File: src/rtl/proc_num_seg_display.sv
// Sequential binary-to-seven-segment driver: converts a held process number to BCD
// one bit per clock (double-dabble) and shows it on active-low digits with blanking.
module proc_num_seg_display #(
    parameter int DATA_WIDTH = 32,
    parameter int NUM_DIGITS = 4
) (
    input  logic                    single_clk,
    input  logic                    reset_n,
    input  logic [DATA_WIDTH-1:0]   proc_num,
    output logic [7*NUM_DIGITS-1:0] seg_out,
    output logic                    busy,
    output logic                    done,
    output logic                    overflow
);

    localparam int CNT_W = $clog2(DATA_WIDTH + 1);
    localparam int BCD_W = 4 * NUM_DIGITS;
    localparam logic [CNT_W-1:0] LAST_CNT = CNT_W'(DATA_WIDTH - 1);

    function automatic logic [63:0] max_shown_calc(input int n);
        logic [63:0] p;
        p = 64'd1;
        for (int k = 0; k < n; k++) p = p * 64'd10;
        return p - 64'd1;
    endfunction

    localparam logic [63:0] MAX_SHOWN = max_shown_calc(NUM_DIGITS);

    function automatic logic [7*NUM_DIGITS-1:0] seg_reset_calc();
        logic [7*NUM_DIGITS-1:0] s;
        s = '1;
        s[6:0] = 7'b1000000;
        return s;
    endfunction

    localparam logic [7*NUM_DIGITS-1:0] SEG_RESET = seg_reset_calc();

    function automatic logic [6:0] seg_of(input logic [3:0] nib);
        case (nib)
            4'd0:    seg_of = 7'b1000000;
            4'd1:    seg_of = 7'b1111001;
            4'd2:    seg_of = 7'b0100100;
            4'd3:    seg_of = 7'b0110000;
            4'd4:    seg_of = 7'b0011001;
            4'd5:    seg_of = 7'b0010010;
            4'd6:    seg_of = 7'b0000010;
            4'd7:    seg_of = 7'b1111000;
            4'd8:    seg_of = 7'b0000000;
            4'd9:    seg_of = 7'b0010000;
            default: seg_of = 7'b0111111;
        endcase
    endfunction

    typedef enum logic [1:0] {IDLE, SHIFT, UPDATE} state_t;

    state_t                  state, state_next;
    logic [DATA_WIDTH-1:0]   shown_val, bin_sr, cap_val, bin_next;
    logic [BCD_W-1:0]        bcd_sr, bcd_adj, bcd_next;
    logic [CNT_W-1:0]        bit_cnt;
    logic [7*NUM_DIGITS-1:0] seg_next;
    logic                    ovf_next;
    logic                    seen_nonzero;

    always_ff @(posedge single_clk or negedge reset_n) begin
        if (!reset_n) state <= IDLE;
        else          state <= state_next;
    end

    always_comb begin
        state_next = state;
        case (state)
            IDLE:    if (proc_num != shown_val) state_next = SHIFT;
            SHIFT:   if (bit_cnt == LAST_CNT) state_next = UPDATE;
            UPDATE:  state_next = IDLE;
            default: state_next = IDLE;
        endcase
    end

    always_comb begin
        busy = (state != IDLE);
    end

    // Add-3 correction precedes the shift so each nibble stays a valid decimal digit.
    always_comb begin
        bcd_adj = bcd_sr;
        for (int i = 0; i < NUM_DIGITS; i++) begin
            if (bcd_sr[4*i +: 4] >= 4'd5) bcd_adj[4*i +: 4] = bcd_sr[4*i +: 4] + 4'd3;
        end
        bcd_next = {bcd_adj[BCD_W-2:0], bin_sr[DATA_WIDTH-1]};
        bin_next = {bin_sr[DATA_WIDTH-2:0], 1'b0};
    end

    // Overflow uses the full captured operand because the BCD accumulator truncates.
    always_comb begin
        ovf_next     = (64'(cap_val) > MAX_SHOWN);
        seg_next     = '1;
        seen_nonzero = 1'b0;
        for (int i = NUM_DIGITS - 1; i >= 0; i--) begin
            if (bcd_sr[4*i +: 4] != 4'd0) seen_nonzero = 1'b1;
            if (ovf_next)
                seg_next[7*i +: 7] = 7'b0111111;
            else if (seen_nonzero || i == 0)
                seg_next[7*i +: 7] = seg_of(bcd_sr[4*i +: 4]);
        end
    end

    always_ff @(posedge single_clk or negedge reset_n) begin
        if (!reset_n) begin
            shown_val <= '0;
            cap_val   <= '0;
            bin_sr    <= '0;
            bcd_sr    <= '0;
            bit_cnt   <= '0;
            seg_out   <= SEG_RESET;
            overflow  <= 1'b0;
            done      <= 1'b0;
        end else begin
            done <= 1'b0;
            case (state)
                IDLE: begin
                    if (proc_num != shown_val) begin
                        bin_sr  <= proc_num;
                        cap_val <= proc_num;
                        bcd_sr  <= '0;
                        bit_cnt <= '0;
                    end
                end
                SHIFT: begin
                    bcd_sr  <= bcd_next;
                    bin_sr  <= bin_next;
                    bit_cnt <= bit_cnt + 1'b1;
                end
                UPDATE: begin
                    seg_out   <= seg_next;
                    shown_val <= cap_val;
                    overflow  <= ovf_next;
                    done      <= 1'b1;
                end
                default: ;
            endcase
        end
    end

endmodule

File: config.mk
export PLATFORM = asap7
export DESIGN_NAME = proc_num_seg_display
export DESIGN_NICKNAME = d
export VERILOG_FILES = /design/src/rtl/proc_num_seg_display.sv
export SDC_FILE = /design/constraint.sdc
export NUM_CORES = 1
export LEC_CHECK = 0
export BUFFER_PORTS_ARGS = -buffer_cell BUFx2_ASAP7_75t_R
export CAP_MARGIN = 10
export CORE_ASPECT_RATIO = 0.8
export CORE_UTILIZATION = 60
export CORNER = BC
export DETAILED_ROUTE_END_ITERATION = 12
export PLACE_DENSITY = 0.81
export SYNTH_ARGS = -nofsm -noshare
export SYNTH_HDL_FRONTEND = slang
export SYNTH_SLANG_ARGS = --single-unit
File: constraint.sdc
# times in ps, capacitances in fF
create_clock -name single_clk -period 360 [get_ports single_clk]
set_input_delay 18 -clock single_clk [delete_from_list [all_inputs] [get_ports single_clk]]
set_output_delay 18 -clock single_clk [all_outputs]
set_load 2 [all_outputs]
==> results of run 1 <==
## critical path: cells and delay by family (launching register included)
kind	cells	cell delay (ps)
buf+inv	2	57
flops	1	50
simple gates	2	50
xor+xnor	1	30
compound gates	2	63
## cell usage in the layout, fill, tap and decap left out, drive strengths merged, types with 25 or more instances in the layout
master / synthesis / final
OA211: 43 / 43
NAND2: 83 / 83
INV: 63 / 71
TIEHI: 1 / 150
AOI21: 38 / 38
BUF: 62 / 200
XOR2: 35 / 35
OA21: 47 / 47
AOI22: 47 / 47
DFFASRHQN: 150 / 150
AND3: 51 / 51
AO21: 41 / 41
AND4: 25 / 25
## cell type report
class | count | area [um^2]
Clock buffer | 22 | 4.316
Clock inverter | 10 | 1.400
Fill cell | 859 | 48.55
Inverter | 63 | 2.770
Multi-Input combinational cell | 476 | 52.43
Sequential cell | 150 | 56.86
Tap cell | 90 | 2.624
Tie cell | 150 | 6.561
Timing Repair Buffer | 178 | 13.44
## flip-flops by register name, indices dropped and copies added (netlist names)
name,flops
seg_out,28
bit_cnt,6
cap_val,32
state,2
overflow,1
done,1
bin_sr,32
shown_val,32
bcd_sr,16
## report_power, final
part           total, uW  internal, uW  leakage (uW)  switching (uW)
Clock                624           354       0.00486             270
Sequential           661           552        0.0177             109
Combinational        525           293        0.0510             232
## metal layers
layer  wire [um]  part of all wire [%]  vias up  global-route usage [%]
M3          1251                    51      685                   24.02
M1             -                     -     3045                       -
M5            53                   2.1        0                   2.426
M6             0                     0        0                       0
M2           827                    33     4787                   29.58
M4           337                    14       66                   3.672
M7             0                     0        -                       0
## cell families (layout without fill, tap and decap cells)
logic type	count (synthesis)	count (layout)	synth area share (%)
simple gates	194	194	15.12
xor+xnor	40	40	5.530
other cells	1	150	0.03736
flops	150	150	48.57
compound gates	242	242	24.08
buf+inv	125	273	6.663
## stage by stage
stage	instances	area [um^2]
2_1_floorplan	901	123.6
3_3_place_gp	1008	127.5
3_5_place_dp	1008	127.5
4_1_cts	1139	140.4
5_1_grt	1139	140.4
6_report	1139	140.4
## repair_timing
action	4_1_cts	5_1_grt
hold buffers	99	0
setup buffers	0	0
endpoints found under the hold margin	106	0
resized for setup	0	0
## how the worst min path moves through the flow
stage | startpoint | slack (ps) | endpoint | cells past startpoint
finish | proc_num[1] | 3 | cap_val[1]$_DFFE_PN0P_ | 4
global route | proc_num[1] | 0.3 | cap_val[1]$_DFFE_PN0P_ | 4
CTS | proc_num[1] | 0.7 | cap_val[1]$_DFFE_PN0P_ | 4
detailed placement | proc_num[0] | 37 | bin_sr[0]$_DFFE_PN0P_ | 2
global placement | bin_sr[13]$_DFFE_PN0P_ | 37 | bin_sr[13]$_DFFE_PN0P_ | 1
floorplan | reset_n | -8 | seg_out[10]$_DFFE_PN1P_ | 0
==> results.yml, run 1 <==
placed_design:
  dp_hpwl_um: 1627
  io_buffers: 64
  place_ws_ps: 100.5
  place_congestion: 0.5985
logic_synthesis:
  synth_top_cell_by_area: "DFFASRHQNx1"
  avgSynthCellArea_um2: 0.1557
  synth_area_leaders: "DFFASRHQNx1 49%, NAND2x1 6.1%, AOI22x1 5.9%, OA211x2 4.3%, XOR2x2 4.2%"
  yosys_most_used_dff: "DFFASRHQNx1"
  synth.yosys.seq_area_share_pct: 48.57
  synth_warnings: 1
  netlist_top_cells_count: "150 x DFFASRHQNx1, 82 x NAND2x1, 62 x INVx1"
  yosys.area.top_type_share_pct: 48.57
  yosysMostFrequentCell: "DFFASRHQNx1"
  ys_types: 34
  ys_ff_latch: 150
  synth_area_um2: 117.1
  syn_inst: 752
  async_flop_share_pct: 100.0
pwr:
  power_density_nw_per_um2: 12890
  vdd_drop_max_uv: 5987
  p_total_uw: 1810
  p_leak_uw: 0.07347
global_route:
  grt_pass1_wl_um: 3967
  grt_pass1_vias: 7883
  grt_max_degree: 71
  grt_overflow: 0
  track_usage_pct: 12.12
cts:
  cts_buffers: 17
  cts_sinks: 150
  path_clk_slew_ps: 15
  insertion_delay_ps: 64
  ctsLongestPathBuffers: 2
  htreeDepth: 4
  cts_tree: "built"
  cts_root_buffer: "BUFx4"
flow_run:
  cap_violations: 0
cells_and_area:
  utilization_pct: 74.31
  diodes: 0
  area.growth.synth_to_final_pct: 19.94
  layout-drive-gt1-share_pct: 34.99
  final_nets: 1070
sta:
  slew_viol_final: 0
  setup_viol: 0
  max_freq_mhz: 3588
  hold_viol_final: 0
  fin_skew_ps: 5.029
  timing.hold.ws_ps: 2.545
  period_needed_ps: 278.7
  tightest_slew_ps: 218.6
  tns_ps: 0
  fin_ws_ps: 81.28
  slew_headroom_pct: 31.67
  rsz0062_at_grt: "false"
  finalCritPeriodShare_pct: 77.42
routing:
  drt-initial-drc-count: 313
  wire_per_inst_um: 2.169
  firstDrtPassIters: 4
  post-route-drc-count: 0
  via_count: 8583
  routed_via_density: 7.536
  ant_nets: 0
  finalWirelength_um: 2470
critical_path:
  rr_startpoint: "shown_val[30]$_DFFE_PN0P_"
  cpMaxStageDelayCell: "DFFASRHQNx1"
  required_ps: 409
  critPathMaxFanout: 30
  end_kind: "register"
  endpoint: "cap_val[9]$_DFFE_PN0P_"
  cp-start-kind: "register"
  critPathMaxStageDelay_ps: 50
  worstPathCellList: "XOR2x2 -> AND4x1 -> AND4x1 -> AO31x2 -> BUFx3 -> OA21x2 -> BUFx2"
  crit_type: "register to register"
  crit_path_start: "shown_val[30]$_DFFE_PN0P_"
  r2r_end: "cap_val[9]$_DFFE_PN0P_"
  rr_worst_depth: 7
  crit_arrival_ps: 327
  r2r_slack_ps: 81
  cpMostUsedCell: "AND4x1"
die:
  die_w_um: 17.62
  die_h_um: 14.49
  ios: 65
  row_count: 45
  coreArea_um2: 189.0
  dieArea_um2: 255.3
  initial_utilization_pct: 61.95
outcome:
  outcome: "finished clean"
hold_path:
  hold_path.class: "input pin to register"
No activity file was read; power rests on OpenSTA's default activity.
==> inputs of run 2 (changes only) <==
==> constraint.sdc (replaced) <==
# times in ps, capacitances in fF
create_clock -name single_clk -period 260 [get_ports single_clk]
set_input_delay 13 -clock single_clk [delete_from_list [all_inputs] [get_ports single_clk]]
set_output_delay 13 -clock single_clk [all_outputs]
set_load 2 [all_outputs]
==> results.yml, run 2 (synthesized netlist as in run 1, its figures left out) <==
hold_path:
  hold_path.class: "input pin to asynchronous set/reset pin"
critical_path:
  crit_type: "register to register"
  end_kind: "register"
  required_ps: 307
  crit_arrival_ps: 293
  cp-start-kind: "register"
  r2r_slack_ps: 14
  critPathMaxFanout: 20
global_route:
  grt_overflow: 0
  grt_pass1_wl_um: 4115
  grt_pass1_vias: 7997
  grt_max_degree: 63
  track_usage_pct: 12.62
sta:
  max_freq_mhz: 4067
  hold_viol_final: 0
  tns_ps: 0
  slew_headroom_pct: 61.13
  fin_skew_ps: 5.402
  tightest_slew_ps: 124.4
  finalCritPeriodShare_pct: 94.57
  rsz0062_at_grt: "false"
  slew_viol_final: 0
  period_needed_ps: 245.9
  setup_viol: 0
  timing.hold.ws_ps: 0.03733
flow_run:
  cap_violations: 0
routing:
  firstDrtPassIters: 4
  via_count: 8808
  routed_via_density: 7.619
  finalWirelength_um: 2551
  drt-initial-drc-count: 214
  post-route-drc-count: 0
  ant_nets: 0
  wire_per_inst_um: 2.207
outcome:
  outcome: "finished clean"
pwr:
  p_sw_uw: 837.6
  p_comb_share_pct: 31.6
  p_leak_uw: 0.07541
  internal_power_uw: 1642
  switching_share_pct: 33.78
  p_clk_share_pct: 33.0
  power_density_nw_per_um2: 17540
  seqPwrFrac_pct: 35.4
  vdd_drop_max_uv: 8189
cts:
  insertion_delay_ps: 65
  postCtsSetupBuffers: 0
  cts_buffers: 17
  cts_sinks: 150
  cts_tree: "built"
  htreeDepth: 4
  cts_root_buffer: "BUFx4"
  ctsLongestPathBuffers: 2
  path_clk_slew_ps: 13
die:
  die_w_um: 17.62
  ios: 65
  die_h_um: 14.49
  coreArea_um2: 189.0
  initial_utilization_pct: 61.95
  row_count: 45
  dieArea_um2: 255.3
placed_design:
  dpl.cell_count: 1023
  dp_hpwl_um: 1669
  place_congestion: 0.5890
  io_buffers: 64
  placed_cell_area_um2: 129.1
cells_and_area:
  diodes: 0
  fill_cells: 893
  reg.largest.list: "bin_sr x32, cap_val x32, shown_val x32"
  utilization_pct: 74.83
  fin_cells: 1156
  layout-drive-gt1-share_pct: 36.02
  layout_common_cells: "166 x BUFx2, 150 x DFFASRHQNx1, 150 x TIEHIx1, 81 x NAND2x1, 62 x INVx1"
  area.growth.synth_to_final_pct: 20.79
  final_nets: 1087
  final_cell_area_um2: 141.4
  layout_commonest_cell: "BUFx2"
## run 2: changes by cell type in the layout (fill, tap and decap cells not counted), sizes merged
cell / before / now
BUF: 200 / 217
INV: 71 / 73
CKINVDC: 2 / 0
## run 2: layout make-up
| cell class | instances | area (um^2) | share of cell area [%] |
|---|---|---|---|
| timing repair buffer | 195 | 15.19 | 10.74 |
| clock buffer | 22 | 4.097 | 2.898 |
| clock inverter | 10 | 0.8602 | 0.6084 |
| multi-input combinational | 476 | 52.43 | 37.08 |
| sequential | 150 | 56.86 | 40.21 |
| tap | 90 | 2.624 | 1.856 |
| inverter | 63 | 2.770 | 1.959 |
| tie | 150 | 6.561 | 4.640 |
## run 2: worst max-delay path, stage by stage (launching register included)
cell and delay (ps):
DFFASRHQNx1 48, XOR2x2 27, AND4x1 24, AND5x2 27, AND4x1 23, AO21x2 26
BUFx6f 22, AO32x2 25
## run 2: worst paths after layout
kind,from,endpoint,depth (start not counted)
min reg2reg,bin_sr[19]$_DFFE_PN0P_,bin_sr[19]$_DFFE_PN0P_,1
max in group asynchronous,reset_n,seg_out[19]$_DFFE_PN1P_,5
min in group single_clk,proc_num[6],bin_sr[6]$_DFFE_PN0P_,5
min,reset_n,shown_val[8]$_DFFE_PN0P_,5
max reg2reg,shown_val[4]$_DFFE_PN0P_,bcd_sr[12]$_DFFE_PN0P_,7
max,shown_val[4]$_DFFE_PN0P_,bcd_sr[12]$_DFFE_PN0P_,7
## run 2: layer usage
layer / vias up / routed length, um / part of all wire, % / track usage [%]
M6: 0 / 0 / 0 / 0
M3: 807 / 1273 / 50 / 24.82
M7: - / 0 / 0 / 0
M5: 0 / 53 / 2.1 / 2.857
M1: 3080 / - / - / -
M2: 4853 / 814 / 32 / 30.56
M4: 68 / 409 / 16 / 3.921
## run 2: power groups by stage
stage               Sequential (uW)  Combinational, uW  Clock (uW)
floorplan                       815                732           0
global placement                888                728           0
detailed placement              891                739           0
CTS                             877                776         818
global route                    884                815         846
finish                          879                783         817
## run 2: stage by stage
stage                     total power, uW  setup WS, ps
final                                2479         14.11
after global routing                 2545         13.10
after CTS                            2472         16.46
after detailed placement             1631         23.03
after global placement               1616         26.56
after floorplan                      1547         40.23
## run 2: repair_timing
| action | CTS | global route |
|---|---|---|
| gates resized for setup | 0 | 0 |
| endpoints found under the hold margin | 131 | 0 |
| hold buffers | 101 | 0 |
==> inputs of run 3 (changes only) <==
--- a/config.mk
+++ b/config.mk
@@ -12,6 +12,7 @@
 export CORNER = BC
 export DETAILED_ROUTE_END_ITERATION = 12
 export PLACE_DENSITY = 0.81
+export RECOVER_POWER = 25
 export SYNTH_ARGS = -nofsm -noshare
 export SYNTH_HDL_FRONTEND = slang
 export SYNTH_SLANG_ARGS = --single-unit
==> results.yml, run 3 (synthesized netlist as in run 1, its figures left out) <==
global_route:
  grt_pass1_wl_um: 4115
  track_usage_pct: 12.62
  grt_overflow: 0
  grt_max_degree: 63
  grt_pass1_vias: 7997
critical_path:
  end_kind: "register"
  crit_type: "register to register"
  required_ps: 307
  r2r_end: "bcd_sr[12]$_DFFE_PN0P_"
  critPathMaxFanout: 20
  rr_worst_depth: 7
  r2r_slack_ps: 14
  cp-start-kind: "register"
  crit_arrival_ps: 293
  rr_startpoint: "shown_val[4]$_DFFE_PN0P_"
hold_path:
  hold_path.class: "input pin to register"
  whs_path_depth: 5
  hp-start: "proc_num[6]"
  holdPathEnd: "bin_sr[6]$_DFFE_PN0P_"
outcome:
  outcome: "finished clean"
routing:
  routed_via_density: 7.599
  firstDrtPassIters: 4
  ant_nets: 0
  finalWirelength_um: 2558
  via_count: 8784
  drt-initial-drc-count: 206
  wire_per_inst_um: 2.213
  post-route-drc-count: 0
die:
  coreArea_um2: 189.0
  row_count: 45
  die_w_um: 17.62
  die_h_um: 14.49
  dieArea_um2: 255.3
  ios: 65
  initial_utilization_pct: 61.95
placed_design:
  io_buffers: 64
  dp_hpwl_um: 1669
  place_congestion: 0.5890
  place_ws_ps: 23.03
  dpl.cell_count: 1023
cts:
  cts_tree: "built"
  cts_hold_buf: 101
  cts_sinks: 150
  ctsLongestPathBuffers: 2
  htreeDepth: 4
  postCtsSetupBuffers: 0
  path_clk_slew_ps: 13
  insertion_delay_ps: 64
  cts_resized: 0
  cts_root_buffer: "BUFx4"
  cts_buffers: 17
sta:
  setup_viol: 0
  finalCritPeriodShare_pct: 94.73
  tightest_slew_ps: 178.8
  timing.hold.ws_ps: 2.681
  rsz0062_at_grt: "false"
  hold_viol_final: 0
  fin_skew_ps: 5.256
  max_freq_mhz: 4060
  slew_viol_final: 0
  period_needed_ps: 246.3
  slew_headroom_pct: 44.13
  tns_ps: 0
  fin_ws_ps: 13.71
cells_and_area:
  area.growth.synth_to_final_pct: 20.58
  final-seq-area_um2: 56.86
  utilization_pct: 74.70
  fin_cells: 1156
  multi_input_area_um2: 52.43
  layout-drive-gt1-share_pct: 36.02
  layout_commonest_cell: "BUFx2"
  reg.largest.list: "bin_sr x32, cap_val x32, shown_val x32"
  layout_common_cells: "171 x BUFx2, 150 x DFFASRHQNx1, 150 x TIEHIx1, 81 x NAND2x1, 62 x INVx1"
  final_nets: 1087
  diodes: 0
  fill_cells: 898
pwr:
  power_density_nw_per_um2: 17550
  p_leak_uw: 0.07511
  vdd_drop_max_uv: 8187
flow_run:
  cap_violations: 0
[run 3: changes by cell type in the layout (fill, tap and decap cells not counted)]
cell	previous run	this run
BUFx6f	9	6
BUFx2	166	171
BUFx3	22	20
[run 3: cell type report]
cell class / count / share of cell area, %
clock buffer: 22 / 2.903
tie: 150 / 4.648
clock inverter: 10 / 0.6094
sequential: 150 / 40.29
inverter: 63 / 1.963
multi-input combinational: 476 / 37.14
timing repair buffer: 195 / 10.59
tap: 90 / 1.859
[run 3: metrics by stage]
step | instance area [um^2] | total power (uW)
2_1_floorplan | 123.6 | 1547
3_3_place_gp | 129.1 | 1616
3_5_place_dp | 129.1 | 1631
4_1_cts | 141.4 | 2472
5_1_grt | 141.1 | 2543
6_report | 141.1 | 2478
[run 3: worst max-delay path, cell delays in order, from the launching register on]
cell and delay, ps:
DFFASRHQNx1 48, XOR2x2 27, AND4x1 24, AND5x2 27, AND4x1 23, AO21x2 26
BUFx6f 23, AO32x2 25
[run 3: power breakdown]
part	internal [uW]	switching (uW)	total, uW
logic	419	362	782
registers	765	115	879
clock network	456	361	817
[run 3: worst max-delay path by stage]
stage	from	endpoint	slack (ps)	cells after the start
floorplan	shown_val[4]$_DFFE_PN0P_	bcd_sr[10]$_DFFE_PN0P_	40	8
global placement	shown_val[4]$_DFFE_PN0P_	bcd_sr[4]$_DFFE_PN0P_	27	7
detailed placement	shown_val[12]$_DFFE_PN0P_	bcd_sr[1]$_DFFE_PN0P_	23	7
CTS	shown_val[12]$_DFFE_PN0P_	bcd_sr[12]$_DFFE_PN0P_	16	7
global route	shown_val[12]$_DFFE_PN0P_	bcd_sr[0]$_DFFE_PN0P_	13	7
finish	shown_val[4]$_DFFE_PN0P_	bcd_sr[12]$_DFFE_PN0P_	14	7
[run 3: layer usage]
layer  global-route usage, %  wire [um]
M7                         0          0
M3                     24.82       1275
M6                         0          0
M4                     3.921        421
M5                     2.857         52
M2                     30.56        808
